==> src/rtl/calc_datapath_if.sv <==
// Keypad-side control/digit inputs and display-side outputs of the calculator datapath.
interface calc_datapath_if #(
  parameter int W = 16
);
  logic         esc;
  logic [2:0]   current_state;
  logic [1:0]   calcul;
  logic         digit_valid;
  logic [3:0]   digit;
  logic [W-1:0] disp_val;
  logic         disp_neg;
  logic         result_valid;
  logic         busy;
  logic         err;

  modport master (
    output esc, current_state, calcul, digit_valid, digit,
    input  disp_val, disp_neg, result_valid, busy, err
  );

  modport slave (
    input  esc, current_state, calcul, digit_valid, digit,
    output disp_val, disp_neg, result_valid, busy, err
  );
endinterface

==> src/rtl/calc_datapath.sv <==
// Calculator operand builder and ALU: decimal digit entry, add/sub/mul in one cycle,
// restoring divide at one quotient bit per cycle, registered display select.
module calc_datapath #(
  parameter int W    = 16,
  parameter int MAXD = 4
) (
  input  logic           clk,
  input  logic           rst,
  calc_datapath_if.slave bus
);
  localparam int CW = $clog2(MAXD + 1);
  localparam int IW = $clog2(W);
  localparam logic [2:0] S_FIRST  = 3'd0;
  localparam logic [2:0] S_CALC   = 3'd1;
  localparam logic [2:0] S_SECOND = 3'd2;
  localparam logic [2:0] S_ENTER  = 3'd3;
  localparam logic [2:0] S_RESULT = 3'd4;
  localparam logic [2:0] S_CONT   = 3'd5;
  localparam logic [IW-1:0] LAST  = IW'(W - 1);

  logic [W-1:0]   opa, opb, result, disp, quo, rem, dvs;
  logic           neg, rv, busy, err, pend, disp_neg;
  logic [CW-1:0]  cnt;
  logic [IW-1:0]  iter;

  logic [2:0]     st;
  logic           dig_ok, ge;
  logic [W-1:0]   dig_w, opa_next, opb_next, quo_next;
  logic [W:0]     sum, trial, sub_t;
  logic [2*W-1:0] prod;

  assign st       = bus.current_state;
  assign dig_ok   = bus.digit_valid && (bus.digit <= 4'd9) && (int'(cnt) < MAXD) && !busy;
  assign dig_w    = W'(bus.digit);
  assign opa_next = opa * W'(10) + dig_w;
  assign opb_next = opb * W'(10) + dig_w;
  assign sum      = {1'b0, opa} + {1'b0, opb};
  assign prod     = (2*W)'(opa) * (2*W)'(opb);

  // Restoring step: shift the next dividend bit into the partial remainder and
  // subtract when it does not borrow (remainder < divisor keeps the difference in W bits).
  assign trial    = {rem, quo[W-1]};
  assign sub_t    = trial - {1'b0, dvs};
  assign ge       = ~sub_t[W];
  assign quo_next = {quo[W-2:0], ge};

  always_ff @(posedge clk) begin
    if (rst || bus.esc) begin
      opa      <= '0;
      opb      <= '0;
      result   <= '0;
      neg      <= 1'b0;
      cnt      <= '0;
      rv       <= 1'b0;
      busy     <= 1'b0;
      err      <= 1'b0;
      pend     <= 1'b0;
      disp     <= '0;
      disp_neg <= 1'b0;
      quo      <= '0;
      rem      <= '0;
      dvs      <= '0;
      iter     <= '0;
    end else if (st <= S_CONT) begin
      if (busy) begin
        quo  <= quo_next;
        rem  <= ge ? sub_t[W-1:0] : trial[W-1:0];
        iter <= iter + 1'b1;
        if (iter == LAST) begin
          busy   <= 1'b0;
          result <= quo_next;
          // A continue seen during the divide chains the quotient straight into A.
          if (pend || st == S_CONT) begin
            opa  <= quo_next;
            opb  <= '0;
            cnt  <= '0;
            rv   <= 1'b0;
            err  <= 1'b0;
            neg  <= 1'b0;
            pend <= 1'b0;
          end else begin
            rv <= 1'b1;
          end
        end else if (st == S_CONT) begin
          pend <= 1'b1;
        end
      end

      case (st)
        S_FIRST: if (dig_ok) begin
          opa <= opa_next;
          cnt <= cnt + 1'b1;
        end
        S_CALC: begin
          opb <= '0;
          cnt <= '0;
          rv  <= 1'b0;
          err <= 1'b0;
        end
        S_SECOND: if (dig_ok) begin
          opb <= opb_next;
          cnt <= cnt + 1'b1;
        end
        S_ENTER: if (!busy) begin
          neg  <= 1'b0;
          err  <= 1'b0;
          rv   <= 1'b1;
          pend <= 1'b0;
          case (bus.calcul)
            2'b00: begin
              if (sum[W]) begin
                err    <= 1'b1;
                result <= '0;
              end else begin
                result <= sum[W-1:0];
              end
            end
            2'b01: begin
              if (opa >= opb) begin
                result <= opa - opb;
              end else begin
                result <= opb - opa;
                neg    <= 1'b1;
              end
            end
            2'b10: begin
              if (|prod[2*W-1:W]) begin
                err    <= 1'b1;
                result <= '0;
              end else begin
                result <= prod[W-1:0];
              end
            end
            default: begin
              if (opb == '0) begin
                err    <= 1'b1;
                result <= '0;
              end else begin
                rv   <= 1'b0;
                busy <= 1'b1;
                iter <= '0;
                rem  <= '0;
                quo  <= opa;
                dvs  <= opb;
              end
            end
          endcase
        end
        S_CONT: if (!busy) begin
          opa <= err ? '0 : result;
          opb <= '0;
          cnt <= '0;
          rv  <= 1'b0;
          err <= 1'b0;
          neg <= 1'b0;
        end
        default: ;
      endcase

      // Display samples the registers as they were before this edge.
      case (st)
        S_FIRST, S_CALC, S_CONT: begin
          disp     <= opa;
          disp_neg <= 1'b0;
        end
        S_SECOND: begin
          disp     <= (cnt != '0) ? opb : opa;
          disp_neg <= 1'b0;
        end
        default: begin
          disp     <= rv ? result : '0;
          disp_neg <= rv & neg;
        end
      endcase
    end
  end

  assign bus.disp_val     = disp;
  assign bus.disp_neg     = disp_neg;
  assign bus.result_valid = rv;
  assign bus.busy         = busy;
  assign bus.err          = err;
endmodule
==> src/flat_wrapper.sv <==
// flat-port wrapper written by rule: the top's interface ports become plain ports
module calc_datapath_flat 
#(
  parameter int W    = 16,
  parameter int MAXD = 4
)
  (clk, rst, bus_esc, bus_current_state, bus_calcul, bus_digit_valid, bus_digit, bus_disp_val, bus_disp_neg, bus_result_valid, bus_busy, bus_err);
  calc_datapath_if #(.W(W)) bus_i ();
  input  logic clk;
  input  logic rst;
  input wire logic [$bits(bus_i.esc)-1:0] bus_esc;
  input wire logic [$bits(bus_i.current_state)-1:0] bus_current_state;
  input wire logic [$bits(bus_i.calcul)-1:0] bus_calcul;
  input wire logic [$bits(bus_i.digit_valid)-1:0] bus_digit_valid;
  input wire logic [$bits(bus_i.digit)-1:0] bus_digit;
  output wire logic [$bits(bus_i.disp_val)-1:0] bus_disp_val;
  output wire logic [$bits(bus_i.disp_neg)-1:0] bus_disp_neg;
  output wire logic [$bits(bus_i.result_valid)-1:0] bus_result_valid;
  output wire logic [$bits(bus_i.busy)-1:0] bus_busy;
  output wire logic [$bits(bus_i.err)-1:0] bus_err;
  assign bus_i.esc = bus_esc;
  assign bus_i.current_state = bus_current_state;
  assign bus_i.calcul = bus_calcul;
  assign bus_i.digit_valid = bus_digit_valid;
  assign bus_i.digit = bus_digit;
  assign bus_disp_val = bus_i.disp_val;
  assign bus_disp_neg = bus_i.disp_neg;
  assign bus_result_valid = bus_i.result_valid;
  assign bus_busy = bus_i.busy;
  assign bus_err = bus_i.err;
  calc_datapath #(.W(W), .MAXD(MAXD)) u_core (.clk(clk), .rst(rst), .bus(bus_i));
endmodule
==> config.mk <==
export PLATFORM = asap7
export DESIGN_NAME = calc_datapath_flat
export DESIGN_NICKNAME = d
export VERILOG_FILES = /design/src/rtl/calc_datapath_if.sv /design/src/rtl/calc_datapath.sv /design/src/flat_wrapper.sv
export SDC_FILE = /design/constraint.sdc
export NUM_CORES = 1
export LEC_CHECK = 0
export BUFFER_PORTS_ARGS = -buffer_cell BUFx2_ASAP7_75t_R
export CAP_MARGIN = 20
export CORE_AREA = 1 1 23.9 24.1
export CORNER = BC
export CTS_CLUSTER_DIAMETER = 40
export DETAILED_ROUTE_END_ITERATION = 12
export DIE_AREA = 0 0 24.9 25.1
export PLACE_DENSITY = 0.82
export SLEW_MARGIN = 0
export SYNTH_ARGS = -nofsm -noshare
export SYNTH_HDL_FRONTEND = slang
export SYNTH_SLANG_ARGS = --single-unit
==> constraint.sdc <==
# times in ps, capacitances in fF
create_clock -name clk -period 1080 [get_ports clk]
set_input_delay 216 -clock clk [delete_from_list [all_inputs] [get_ports clk]]
set_output_delay 216 -clock clk [all_outputs]
set_load 2 [all_outputs]
======== After elaboration in Yosys (flattened, before gate mapping) ========
Cells that the tools add are included.
storage, ports and cells
  bits in registers ....................... 125
  input port bits ......................... 13
  output and inout port bits .............. 20
  word-level logic and storage cells ...... 143
cells by class
  add/subtract/negate cells ............... 8
  multiply operators ...................... 3
  order comparisons ....................... 4
  equal/unequal tests ..................... 7
  multiplexer cells ....................... 85
  bitwise gates (word level) .............. 5
  reduce and logical (&&, ||, !) cells .... 16
operator list
  cell                   count
  $mux 16                32
  $pmux 16 s3            2
  $pmux 16 s2            2
  $mux 1                 34
  $add 16x4->16          2
  $mul 16x16->32         1
  $mul 16x3->15 const B  2
  $sub 16x16->16         2
  $mux 4                 5
  $add 16x16->17         1
  $sub 17x16->17         1
  $ge 16x16->1           1
  $logic_not 16->1       1
  $reduce_or 16->1       1
  $mux 3                 5
  $pmux 1 s3             3
  $pmux 3 s3             1
  $eq 3x2->1 const B     2
  $reduce_or 3->1        2
  $reduce_and 5->1       1
  $add 4x1->4 const B    1
  $eq 4x4->1 const B     1
  $le 4x4->1 const B     1
  $not 1->1              4
  17 further kinds       20

======== Logic depth before layout (Yosys ltp) ========
Gate-level depths: netlist (run 1).
  depth after elaboration ................. 8
  depth in mapped cells ................... 28

======== Worst setup path before layout (run 1) ========
OpenSTA, ideal clock, no wires.
  kind .................................... register to register
  start point ............................. reg u_core.opa[4]
  end point ............................... reg u_core.result[7]
  arrival ................................. 773.0 ps
  setup slack ............................. 291.9 ps
  stages on the path, launching flop included .. 28
  path buffers ............................ 3
  cells stage by stage .................... DFFHQNx1 BUFx2 BUFx2 BUFx2 NOR2x1 FAx1 INVx1 FAx1 INVx1 FAx1 INVx1 FAx1 INVx1 FAx1 INVx1 FAx1 XOR2x2 NAND2x1 OR2x2 OR2x2 OA211x2 OA222x2 XNOR2x1 OR5x1 OR5x1 NOR3x2 AO221x1 OA211x2
on the way
  word-level cells in the longest chain between the ends .. 6
RTL lines
  what                    line                  source
  from (decl)             calc_datapath.sv:21   logic [W-1:0] opa, opb, result, disp, quo, rem, dvs;
  from (signal assigned)  calc_datapath.sv:74   opa <= quo_next;
  from (signal assigned)  calc_datapath.sv:91   opa <= opa_next;
  from (signal assigned)  calc_datapath.sv:150  opa <= err ? '0 : result;
  $mul 16x16->32          calc_datapath.sv:38   assign prod = (2*W)'(opa) * (2*W)'(opb);
  $reduce_or 16->1        calc_datapath.sv:127  if (|prod[2*W-1:W]) begin
  $mux 16                 calc_datapath.sv:127
  $pmux 16 s3 (*)         calc_datapath.sv:109  case (bus.calcul)
  $mux 16 (*)             calc_datapath.sv:104  S_ENTER: if (!busy) begin
  $mux 16 (*)             calc_datapath.sv:89   case (st)
  to (signal assigned)    calc_datapath.sv:115  result <= sum[W-1:0];
  to (signal assigned)    calc_datapath.sv:120  result <= opa - opb;
  to (signal assigned)    calc_datapath.sv:131  result <= prod[W-1:0];
  to (decl)               calc_datapath.sv:21
Every way passes the cells marked *; elsewhere a longest branch is shown, timed or not.
A chain may end at the register's enable or synchronous reset.

======== Worst setup path in the final report (run 1) ========
  start point ............................. reg u_core.opb[10]
  end point ............................... reg u_core.result[7]
on the way
  word-level cells in the longest chain between the ends .. 6
RTL lines
  what                    line                  source
  from (decl)             calc_datapath.sv:21
  from (signal assigned)  calc_datapath.sv:101  opb <= opb_next;
  $mul 16x16->32          calc_datapath.sv:38
  $reduce_or 16->1        calc_datapath.sv:127
  $mux 16                 calc_datapath.sv:127
  $pmux 16 s3 (*)         calc_datapath.sv:109
  $mux 16 (*)             calc_datapath.sv:104
  $mux 16 (*)             calc_datapath.sv:89
Marked as above.

==> results of run 1 <==
where the power goes:
part | switching (mW) | internal, mW | leakage (nW)
Combinational | 0.0464 | 0.0339 | 203
Sequential | 0.00330 | 0.177 | 20.6
Clock | 0.0972 | 0.198 | 7.83
sequential cells by signal, indices dropped and copies added (netlist names):
name                     count
u_core.dvs                  16
u_core.quo                  16
u_core.opa                  16
u_core.bus.disp_val         16
u_core.cnt                   3
u_core.bus.result_valid      1
u_core.rem                  16
u_core.neg                   1
u_core.bus.busy              1
u_core.opb                  16
u_core.result               16
u_core.iter                  4
u_core.bus.err               1
u_core.bus.disp_neg          1
u_core.pend                  1
routing by layer:
metal  routed length (microns)  global-route usage (%)  up-vias
M7                          11                  0.1857        -
M6                          16                       0        4
M5                         270                   3.275       18
M4                        1293                   5.199      280
M3                        3871                   30.74     2404
M2                        2302                   32.97    13400
M1                           -                       -     8310
how the worst min path moves through the flow:
stage	end	slack [ps]	depth (start not counted)
floorplan	u_core.rem[8]$_SDFFE_PP0P_	36	1
global placement	u_core.rem[5]$_SDFFE_PP0P_	38	1
detailed placement	u_core.rem[8]$_SDFFE_PP0P_	38	1
CTS	u_core.rem[12]$_SDFFE_PP0P_	39	1
global route	u_core.rem[12]$_SDFFE_PP0P_	40	1
finish	u_core.rem[12]$_SDFFE_PP0P_	39	1
layout make-up:
class	instances	area, sq um
Fill cell	2503	209.2
Clock inverter	7	1.079
Timing Repair Buffer	67	5.570
Tap cell	170	4.957
Multi-Input combinational cell	1969	240.6
Inverter	436	19.09
Clock buffer	25	7.319
Sequential cell	125	36.45
worst register-to-register path: stages, from the launching register on:
cell and delay [ps]:
DFFHQNx1 95, BUFx3 46, NOR2x1 23, FAx1 39
INVx1 15, FAx1 32, INVx1 15, FAx1 31
INVx1 15, FAx1 30, INVx1 14, FAx1 57
INVx1 15, FAx1 83, XOR2x2 47, NAND2x1 13
OR2x2 21, OR2x2 16, OA211x2 28, OA222x2 26
XNOR2x1 18, OR5x1 33, OR5x1 41, NOR3x2 25
AO221x1 30, OA211x2 19
cells in the final DEF (no fill, tap or decap), drive strengths merged, types with 4 or more instances in the layout:
cell type  count
OA21          89
FA           204
AO32          32
OR3           85
NAND2        118
NOR3           6
OA211        109
AND5           4
OAI22         40
AO22          21
DFFHQN       125
INV          441
NOR2         315
AOI21         20
AO211          5
AOI22          5
OAI21         70
OR5            7
OA22          11
OA31           8
OA222         23
OR2           79
AND2         118
AO221         47
BUF           92
XNOR2        170
MAJ           72
XOR2          89
AO222          4
AND3          46
AOI211        11
AND4          14
OR4           19
AO21         120
stage by stage:
stage	setup WS [ps]	utilization (%)	instance area, sq um	total power [mW]
floorplan	291.9	-	310.6	0.2549
global placement	260.5	58.43	306.3	0.2633
detailed placement	252.4	58.49	306.6	0.2640
CTS	251.7	60.09	315.0	0.5534
global route	220.6	60.09	315.0	0.5620
finish	242.1	60.09	315.0	0.5563
logic make-up (layout without fill, tap and decap cells):
logic type / after synthesis / count (layout) / share of synthesized area (%)
simple gates: 813 / 813 / 23.38
buf+inv: 635 / 535 / 10.84
compound gates: 621 / 621 / 24.17
fa+ha+maj: 276 / 276 / 16.45
xor+xnor: 259 / 259 / 13.43
flops: 125 / 125 / 11.73
==> results.md, run 1 <==
Finish:
- At the end of the flow, the number of nets in the layout was 2833.
- The post-route non-filler standard cell count is roughly 2800.
- The number of antenna diodes in the final layout is 0.
- The fraction of layout instances using a drive strength above 1 is 33.21%.
- The area growth from synthesis to layout is 1.417%.

Route:
- After detailed routing, the average wire length per cell comes to 2.775 microns.
- For this run, design rule violations remaining after detail routing come to 0.
- The number of nets with antenna violations after routing is 0.
- After detailed routing, the total wire length is slightly below 8000 microns.
- In the routed layout, each cell is associated on average with a via count of 8.721.
- The first detailed-routing pass ran for 4 iterations.
- The routed layout has 24410 vias.
- The number of DRC markers in iteration 0 is 730.

Critical path:
- The worst endpoint required time is ~1100 ps.
- The critical path arrival is about 890 ps.
- The endpoint of the lowest-slack register-to-register path is u_core.result[7]$_SDFFE_PP0P_.
- The startpoint identified for the worst register-to-register timing path is u_core.opb[10]$_SDFFE_PP0P_.
- In this run the number of cells on the critical path is 25.
- The buffer and inverter count on the worst path is 6.
- The worst setup path endpoint is u_core.result[7]$_SDFFE_PP0P_.
- The most numerous cell type found on the critical path is FAx1.
- By startpoint and endpoint, the worst setup path is classified as reg -> reg.
- On the worst path, the slowest cell contributes a delay of 95 ps.
- Along the worst path, the maximum fanout reaches 18.
- The most critical setup path has its startpoint at u_core.opb[10]$_SDFFE_PP0P_.
- The type of destination of the critical path is a flip-flop.
- The startpoint type of the worst setup path is a flip-flop.
- In this run the register-to-register setup slack is 242 ps.
- The cell family contributing the most delay on the critical path is adder cells.
- The slowest stage of the critical path belongs to the cell DFFHQNx1.
- Measured in cells, the most critical reg-to-reg path has a length of 25.

Die:
- Measured along the x axis, the die boundary spans 24.90 microns.
- The floorplan has 85 rows.
- In this run the count of I/O pins placed on the die edge is 33.
- The area of the core region is 524.2 sq um.
- For this configuration, the core starts out at a cell density of around 59%.
- Measured along the y axis, the die boundary spans 25.10 microns.
- The die covers 625.0 sq um.

STA:
- Setup violations remaining at the end of the flow were counted as 0.
- The final number of hold-violating endpoints came to 0.
- The number of pins exceeding their max-slew limit in the final report was 0.
- For the final routed database, the setup TNS stands at 0 ps.
- The worst pin sits at a relative slew slack of 28.20%.
- Setup repair after global routing left no endpoint under its margin.
- At the pin with the least slew margin, the transition time is between 200 and 250 ps.
- After layout, the worst path uses between 70% and 80% of the clock period.
- For the final database, setup skew stands at 7.335 ps.
- The clock period could shrink to 837.9 ps.
- The final hold slack is 38.97 ps.
- Derived from the worst setup path, the maximum achievable clock frequency is around 1200 MHz.

Clock tree:
- The later pin in the worst-skew pair is clocked with a latency of 63 ps.
- CTS saw 125 sinks.
- The number of clock buffers added by TritonCTS is 17.
- The count of hold buffers inserted by post-cts repair is 0.
- In this run the number of H-tree levels came out at 4.
- The maximum number of buffers from clock root to sink is 2.
- The clock tree root buffer cell is BUFx8.
- The number of cells upsized or downsized after cts is 0.
- TritonCTS built the clock tree.
- After clock tree synthesis, the clock-pin slew on the worst setup and hold paths is 11 ps.
- After clock tree synthesis, the setup repair step added 0 buffers.

Placement:
- The total of buffers placed on input and output ports is 32.
- The placed instance count is roughly 2800.
- The estimated wirelength of the detail-placed design is 5724 microns.
- The routability-driven placement congestion ratio is 0.6800.

Job:
- Across the run, the number of max-cap violations was 0.

Power:
- The peak supply drop is 2.042 mV.
- For this design the static power due to leakage is 231.1 nW.
- For this design the ratio of total power to cell area is roughly 1800 mW/mm^2.

Yosys:
- The prevailing post-synth register cell is DFFHQNx1.
- Sorting the synthesized cells by area gives the leading types as FAx1 (13%), DFFHQNx1 (12%), NOR2x1 (8.9%).
- Counting every instance in the synthesized netlist gives 2729.
- After synthesis, the share of flip-flops with an asynchronous set or reset is 0%.
- The cell with the most instances after synthesis is INVx1.
- Synthesis inferred 125 register bits.
- The area share of the leading cell type in the synthesized netlist is 13.41%.
- The mean post-synth cell area is 0.1138 sq um.
- The number of nets handed over by synthesis was 2946.
- The netlist area before placement is about 310 sq um.
- Counting instances in the post-synthesis netlist gives the leading cell types as INVx1 (435), NOR2x1 (315), FAx1 (204).
- The count of different cell masters after synthesis is 45.
- The share of the Yosys chip area taken by registers is 11.73%.
- For this run, the number of Yosys warnings is 1.
- The post-synthesis cell type with the largest combined area is FAx1.

Global routing:
- The via count of the first global-routing pass was 22500.
- The total overflow left after global routing is 0.
- The first-pass GRT wire length is 11920 microns.
- The pin count of the biggest net entering global routing is 97.
- Global routing used roughly 15% of the available tracks.

Hold path:
- The class of the most critical hold timing path is reg -> reg.
- The start point of the worst min-delay path is u_core.rem[12]$_SDFFE_PP0P_.

Run status:
- The flow ran to the end, and the final reports show no timing, DRC or antenna violations.
Power figures use the tool's default switching activity.
==> run 2, diff against run 1 <==
==> constraint.sdc (replaced) <==
# times in ps, capacitances in fF
create_clock -name clk -period 840 [get_ports clk]
set_input_delay 168 -clock clk [delete_from_list [all_inputs] [get_ports clk]]
set_output_delay 168 -clock clk [all_outputs]
set_load 2 [all_outputs]
==> run 2 against run 1 <==
  * Via count shrank 0.80%
  * Sequential power increased by 28%
  * Clock skew rose by 9.6 ps
  * Highest routed layer is now M6
==> results.md, run 2 (synthesized netlist as in run 1, its figures left out) <==
Critical path:
- The critical path class is reg -> reg.
- The timing startpoint of the critical path is u_core.opa[9]$_SDFFE_PP0P_.
- The startpoint type of the worst setup path is a flip-flop.
- The worst endpoint required time is 887 ps (-243 ps).
- The critical path arrival was 828 ps (-60 ps).
- The type of destination of the critical path is a flip-flop.
- The startpoint identified for the worst register-to-register timing path is u_core.opa[9]$_SDFFE_PP0P_.
- The highest net fanout along the worst path was 10 (-8).
- The worst-case reg-to-reg path depth is 24 (-4.0%).

Job:
- The max-capacitance violation count was 0 (unchanged).

Clock tree:
- The number of sinks handled by clock tree synthesis came to 125 (unchanged).
- The maximum number of buffers from clock root to sink is 2 (unchanged).
- The number of CTS-inserted buffers is 17 (unchanged).
- The post-CTS setup buffer count is 0 (unchanged).
- The clock tree root buffer cell is BUFx8.
- The clock latency reported for the late side of the worst-skew pair is 71 ps (+7 ps).
- The count of hold buffers inserted by post-cts repair is 0 (unchanged).
- The clock-pin slew on the worst setup and hold paths was 12 ps (about the same).
- The number of cells upsized or downsized after cts came to 0 (unchanged).
- The number of H-tree levels is 4 (unchanged).
- TritonCTS built the clock tree.

Finish:
- The layout net count is 2863 (+1.1%).
- The most common cell after layout, fill and taps aside is INVx1.
- The fraction of layout instances using a drive strength above 1 is 33.94% (+0.73 points).
- The top cell types in the final layout, fill and taps aside, are INVx1 (435), NOR2x1 (315), FAx1 (204).
- The area growth from synthesis to layout is 2.051%.
- The number of antenna cells inserted is 0 (unchanged).
- The post-route standard cell area excluding fillers is 317.0 sq um (+0.62%).
- The final-layout fill cell count is 2490 (-0.52%).

Die:
- The count of boundary I/O pins is 33 (unchanged).
- The area of the core region is 524.2 sq um (unchanged).
- The die span in x is 24.90 microns (unchanged).
- The overall die height is 25.10 microns (unchanged).
- The starting density of the core is 59.25% (unchanged).
- The standard-cell row count is 85 (unchanged).
- The overall die area is 625.0 sq um (unchanged).

Global routing:
- The via count of the first global-routing pass came to 22350 (-0.68%).
- The total congestion overflow came to 0 (unchanged).
- The pin count of the biggest net entering global routing came to 83 (-14%).
- The first-pass GRT wire length is 11940 microns (+0.15%).
- The global-route total usage across every layer is 14.95% (+0.080 points).

STA:
- The shortest period the worst path allows is 780.8 ps (-57.10 ps).
- Setup repair after global routing left no endpoint under its margin.
- The share of the clock period used by the worst path is 92.96% (+15 points).
- The setup skew after layout is 16.94 ps (+9.602 ps).
- The worst-case headroom to the max-slew limit is 22.93% (-5.3 points).
- The transition time at the pin with the least slew margin is 246.6 ps (+16.86 ps).
- The setup TNS came to 0 ps (unchanged).
- The setup violation total in the final timing report came to 0 (unchanged).
- The number of pins exceeding their max-slew limit in the final report is 0 (unchanged).
- The fmax is 1281 MHz (+7.3%).
- The final number of hold-violating endpoints is 0 (unchanged).

Placement:
- The routability-driven placement congestion ratio is 0.6731 (-1.0%).
- The estimated wirelength of the detail-placed design is 5946 microns (+3.9%).
- The total of buffers placed on input and output ports is 32 (unchanged).
- The instance area at placement came to 309.4 sq um (+0.89%).

Power:
- The areal power density over the cells came to 2191 mW/mm^2 (+24%).
- The total power of the final layout is 0.6944 mW (+25%).
- The static leakage power is 234.9 nW (+1.6%).
- The peak supply drop is 2.252 mV (+10%).

Route:
- The number of DRC markers in iteration 0 is 711 (-2.6%).
- The post-detailed-route wirelength per cell is 2.766 microns (-0.32%).
- The routed via count divided by cell count is 8.563 (-1.8%).
- The remaining design rule violation count is 0 (unchanged).
- The total via count in the routed design is 24220 (-0.80%).
- The first-pass iteration count of the detailed router is 5 (+1).
- The total wire length after detailed routing is 7822 microns (+0.71%).
- The number of nets with antenna violations after routing came to 0 (unchanged).

Run status:
- The run finished with clean final reports.

Hold path:
- The number of instances on the worst hold path is 1 (unchanged).
- The class of the most critical hold timing path is reg -> reg.
- The worst hold path begins at u_core.rem[8]$_SDFFE_PP0P_.
[run 2: cell types whose count changed in the layout (fill, tap and decap cells not counted)]
| cell | delta |
|---|---|
| INVx3 | +1 |
| BUFx3 | +27 |
| INVx6 | -1 |
| BUFx2 | +2 |
| BUFx24 | -1 |
| BUFx6f | +4 |
| BUFx4f | -1 |
| CKINVDCx5p33 | -1 |
| BUFx10 | -1 |
[run 2: critical path, stage by stage, from the launching register on]
cell,delay [ps]
DFFHQNx1,65
NOR2x1,25
FAx1,37
INVx1,15
FAx1,32
INVx1,15
FAx1,35
INVx1,16
FAx1,30
INVx1,14
FAx1,56
INVx1,14
FAx1,83
XOR2x2,46
NAND2x1,13
OR2x2,20
OR2x2,15
OA211x2,28
OA222x2,26
XNOR2x1,18
OR5x1,33
OR5x1,40
NOR3x2,23
AO221x1,28
OA211x2,19
[run 2: final timing paths]
kind,slack [ps],end
worst max-delay path,59,u_core.result[7]$_SDFFE_PP0P_
worst min-delay path,39,u_core.rem[8]$_SDFFE_PP0P_
worst min register to register,39,u_core.rem[8]$_SDFFE_PP0P_
worst max register to register,59,u_core.result[7]$_SDFFE_PP0P_
[run 2: through the flow]
step                setup WS (ps)  utilization, %  hold WS [ps]  cells
CTS                         71.54           60.47         38.61   2828
detailed placement          72.63           59.02         37.44   2797
floorplan                   51.86               -         35.95   2729
global placement            78.73           59.02         37.68   2797
finish                      59.16           60.47         39.31   2828
global route                34.21           60.47         39.26   2828
[run 2: layer usage]
layer | track usage [%] | vias to the layer above | wire length [microns]
M7 | 0 | - | 0
M2 | 32.39 | 13230 | 2259
M5 | 3.237 | 14 | 270
M3 | 31.17 | 2344 | 3905
M4 | 5.858 | 269 | 1371
M6 | 0 | 0 | 15
M1 | - | 8364 | -
[run 2: power breakdown]
part	leakage [nW]	internal (mW)	total [mW]	switching, mW
logic	207	0.0442	0.106	0.0613
registers	20.6	0.228	0.231	0.00309
clock network	7.23	0.239	0.357	0.118
[run 2: final cells by class]
| type | count | area, sq um | share of cell area (%) |
|---|---|---|---|
| clock buffers | 25 | 6.911 | 2.180 |
| inverters | 436 | 19.09 | 6.021 |
| clock inverters | 6 | 0.7144 | 0.2254 |
| flip-flops and latches | 125 | 36.45 | 11.50 |
| multi-input cells | 1969 | 240.6 | 75.89 |
| well taps | 170 | 4.957 | 1.564 |
| repair buffers | 97 | 8.311 | 2.622 |
==> run 3, diff against run 2 <==
--- a/config.mk
+++ b/config.mk
@@ -9,6 +9,7 @@
 export CAP_MARGIN = 20
 export CORE_AREA = 1 1 23.9 24.1
 export CORNER = BC
+export CTS_BUF_LIST = BUFx8_ASAP7_75t_R
 export CTS_CLUSTER_DIAMETER = 40
 export DETAILED_ROUTE_END_ITERATION = 12
 export DIE_AREA = 0 0 24.9 25.1
==> run 3 against run 2 <==
  * Utilization shrank 0.59 points
  * Clock skew shrank 12 ps
  * Sequential share of layout area grew 0.11 points
  * Global-route usage shrank 0.064 points
  * Clock power shrank 40%
  * Die area is the same
  * Combinational power is essentially flat
  * Sequential cell count is the same
  * Design area shrank 0.98%
  * Clock-buffer cell count shrank 5
  * Critical endpoint unchanged
  * Largest cell class unchanged
  * Largest power group is now registers
==> results.md, run 3 (synthesized netlist as in run 1, its figures left out) <==
Placement:
- The post-place setup slack came to 72.63 ps (unchanged).
- The routability-driven placement congestion ratio was 0.6731 (unchanged).
- The estimated wirelength of the detail-placed design came to 5946 microns (unchanged).
- The total of buffers placed on input and output ports is 32 (unchanged).

STA:
- The shortest period the worst path allows came to 770.9 ps (-9.933 ps).
- The share of the clock period used by the worst path was 91.77% (-1.2 points).
- The final number of hold-violating endpoints is 0 (unchanged).
- Setup repair after global routing left no endpoint under its margin.
- The final setup slack of the worst path is 69.10 ps (+9.933 ps).
- The setup violation total in the final timing report was 0 (unchanged).
- The setup skew after layout is 4.879 ps (-12.06 ps).
- The transition time at the pin with the least slew margin is 249.3 ps (+2.695 ps).
- The setup TNS was 0 ps (unchanged).
- The fmax was 1297 MHz (+1.3%).
- The worst-case headroom to the max-slew limit is 22.09% (-0.84 points).
- The number of pins exceeding their max-slew limit in the final report is 0 (unchanged).

Finish:
- The sequential cell area in the final layout is 36.45 sq um (unchanged).
- Leaving out fill and tap cells, the most frequent cell in the layout is INVx1.
- The top cell types in the final layout, fill and taps aside, are INVx1 (437), NOR2x1 (315), FAx1 (204).
- The fraction of layout instances using a drive strength above 1 was 33.86% (-0.075 points).
- The final-layout fill cell count is 2527 (+1.5%).
- The layout net count is 2863 (unchanged).
- Relative to the synthesized area, the layout overhead comes to 1.056%.
- The number of antenna cells inserted is 0 (unchanged).
- The area of the multi-input gates came to 240.6 sq um (unchanged).

Clock tree:
- The number of sinks handled by clock tree synthesis is 125 (unchanged).
- The CTS tree is done.
- The maximum number of buffers from clock root to sink is 2 (unchanged).
- The post-CTS setup buffer count is 0 (unchanged).
- The clock latency reported for the late side of the worst-skew pair was 51 ps (-19 ps).
- The number of cells upsized or downsized after cts is 0 (unchanged).
- The clock-pin slew on the worst setup and hold paths is 12 ps (about the same).
- The count of hold buffers inserted by post-cts repair was 0 (unchanged).
- The root buffer cell chosen for the clock tree is BUFx8.
- The number of CTS-inserted buffers is 17 (unchanged).
- The number of H-tree levels is 4 (unchanged).

Route:
- The post-detailed-route wirelength per cell is 2.754 microns (-0.42%).
- The number of nets with antenna violations after routing is 0 (unchanged).
- The routed via count divided by cell count is 8.614 (+0.59%).
- The wire length on M3 is 3904 microns (about the same).
- The first-pass iteration count of the detailed router came to 5 (unchanged).
- The total wire length after detailed routing is 7789 microns (-0.42%).
- The total via count in the routed design was 24360 (+0.59%).
- The amount of wire on M4 after detailed routing came to 1366 microns (-0.36%).
- The number of DRC markers in iteration 0 is 781 (+9.8%).
- The length of routed wiring on M2 is 2263 microns (+0.18%).
- The remaining design rule violation count is 0 (unchanged).

Die:
- The count of boundary I/O pins is 33 (unchanged).
- The starting density of the core is 59.25% (unchanged).
- The overall die area is 625.0 sq um (unchanged).
- The area of the core region is 524.2 sq um (unchanged).
- The die span in x was 24.90 microns (unchanged).
- The standard-cell row count is 85 (unchanged).
- The overall die height is 25.10 microns (unchanged).

Critical path:
- The critical path arrival was 812 ps (-16 ps).
- The worst-case reg-to-reg path depth is 26 (+8.3%).
- The type of destination of the critical path is a flip-flop.
- The delay of the slowest cell on the worst path is 82 ps (about the same).
- The master of the slowest instance on the critical path is FAx1.
- The kind of cell with the highest combined delay along the critical path is adder cells.
- The worst endpoint required time is 881 ps (-6 ps).
- The highest net fanout along the worst path was 13 (+3).
- The buffer and inverter count on the worst path is 7 (+2).
- The critical path class is reg -> reg.
- The startpoint type of the worst setup path is a flip-flop.
- The slack of the worst reg-to-reg path is 69 ps (+10 ps).
- The endpoint of the lowest-slack register-to-register path is u_core.result[7]$_SDFFE_PP0P_.
- The critical register-to-register path startpoint is u_core.opa[6]$_SDFFE_PP0P_.

Global routing:
- The first-pass GRT wire length was 11910 microns (-0.29%).
- The global-route total usage across every layer is 14.89% (-0.064 points).
- The pin count of the biggest net entering global routing was 83 (unchanged).
- The total congestion overflow was 0 (unchanged).
- The via count of the first global-routing pass is 22280 (-0.29%).

Power:
- The areal power density over the cells is 1749 mW/mm^2 (-20%).
- The static leakage power is 231.2 nW (-1.5%).
- The peak supply drop is 1.266 mV (-44%).

Hold path:
- In this run the worst hold path is classified as reg -> reg.
- The number of instances on the worst hold path came to 1 (unchanged).
- For hold timing, the worst endpoint is u_core.rem[11]$_SDFFE_PP0P_.
- The worst hold path begins at u_core.rem[11]$_SDFFE_PP0P_.

Run status:
- The run finished with clean final reports.

Job:
- The max-capacitance violation count was 0 (unchanged).
## run 3: changes by cell type in the layout (fill, tap and decap cells not counted), sizes merged
cell  delta
BUF      -5
INV      +5
## run 3: through the flow
| step | instance area, sq um | cells | utilization, % | total power, mW | hold slack (ps) |
|---|---|---|---|---|---|
| detailed placement | 309.4 | 2797 | 59.02 | 0.3403 | 37.44 |
| CTS | 313.9 | 2828 | 59.88 | 0.5449 | 38.65 |
| finish | 313.9 | 2828 | 59.88 | 0.5491 | 39.15 |
| global placement | 309.4 | 2797 | 59.02 | 0.3393 | 37.68 |
| global route | 313.9 | 2828 | 59.88 | 0.5561 | 39.29 |
| floorplan | 310.6 | 2729 | - | 0.3276 | 35.95 |
## run 3: area by class of cell
type | instances | share of cell area (%)
inverter | 436 | 6.080
sequential | 125 | 11.61
clock inverter | 11 | 0.3298
clock buffer | 20 | 1.115
tap | 170 | 1.579
timing repair buffer | 97 | 2.647
multi-input combinational | 1969 | 76.64
## run 3: layer usage
metal  vias to the layer above  global-route usage (%)  share of wire, %
M6                           2                 0.09102              0.10
M5                          14                   3.001               3.1
M2                       13310                   32.71                29
M4                         252                   5.535                18
M7                           -                       0             0.064
M1                        8364                       -                 -
M3                        2415                   31.00                50
## run 3: worst max path at each step
stage,from,to,slack [ps],cells past startpoint
2_1_floorplan,u_core.opa[4]$_SDFFE_PP0P_,u_core.result[7]$_SDFFE_PP0P_,52,27
5_1_grt,u_core.opb[12]$_SDFFE_PP0P_,u_core.result[7]$_SDFFE_PP0P_,46,24
4_1_cts,u_core.opa[6]$_SDFFE_PP0P_,u_core.result[7]$_SDFFE_PP0P_,74,26
3_5_place_dp,u_core.opa[6]$_SDFFE_PP0P_,u_core.result[7]$_SDFFE_PP0P_,73,26
6_report,u_core.opa[6]$_SDFFE_PP0P_,u_core.result[7]$_SDFFE_PP0P_,69,26
3_3_place_gp,u_core.opa[6]$_SDFFE_PP0P_,u_core.result[7]$_SDFFE_PP0P_,79,26
## run 3: report_power, final
group | internal [mW] | switching, mW | total [mW]
Sequential | 0.228 | 0.00309 | 0.231
Combinational | 0.0441 | 0.0611 | 0.105
Clock | 0.114 | 0.0994 | 0.213
Total | 0.385 | 0.164 | 0.549
## run 3: worst register-to-register path, delay by kind of cell (launching register included)
kind            cells  stage delay (ps)
xor+xnor            1               18
buf+inv             7              126
simple gates        6              177
fa+ha+maj           7              259
compound gates      5              124
flops               1               59
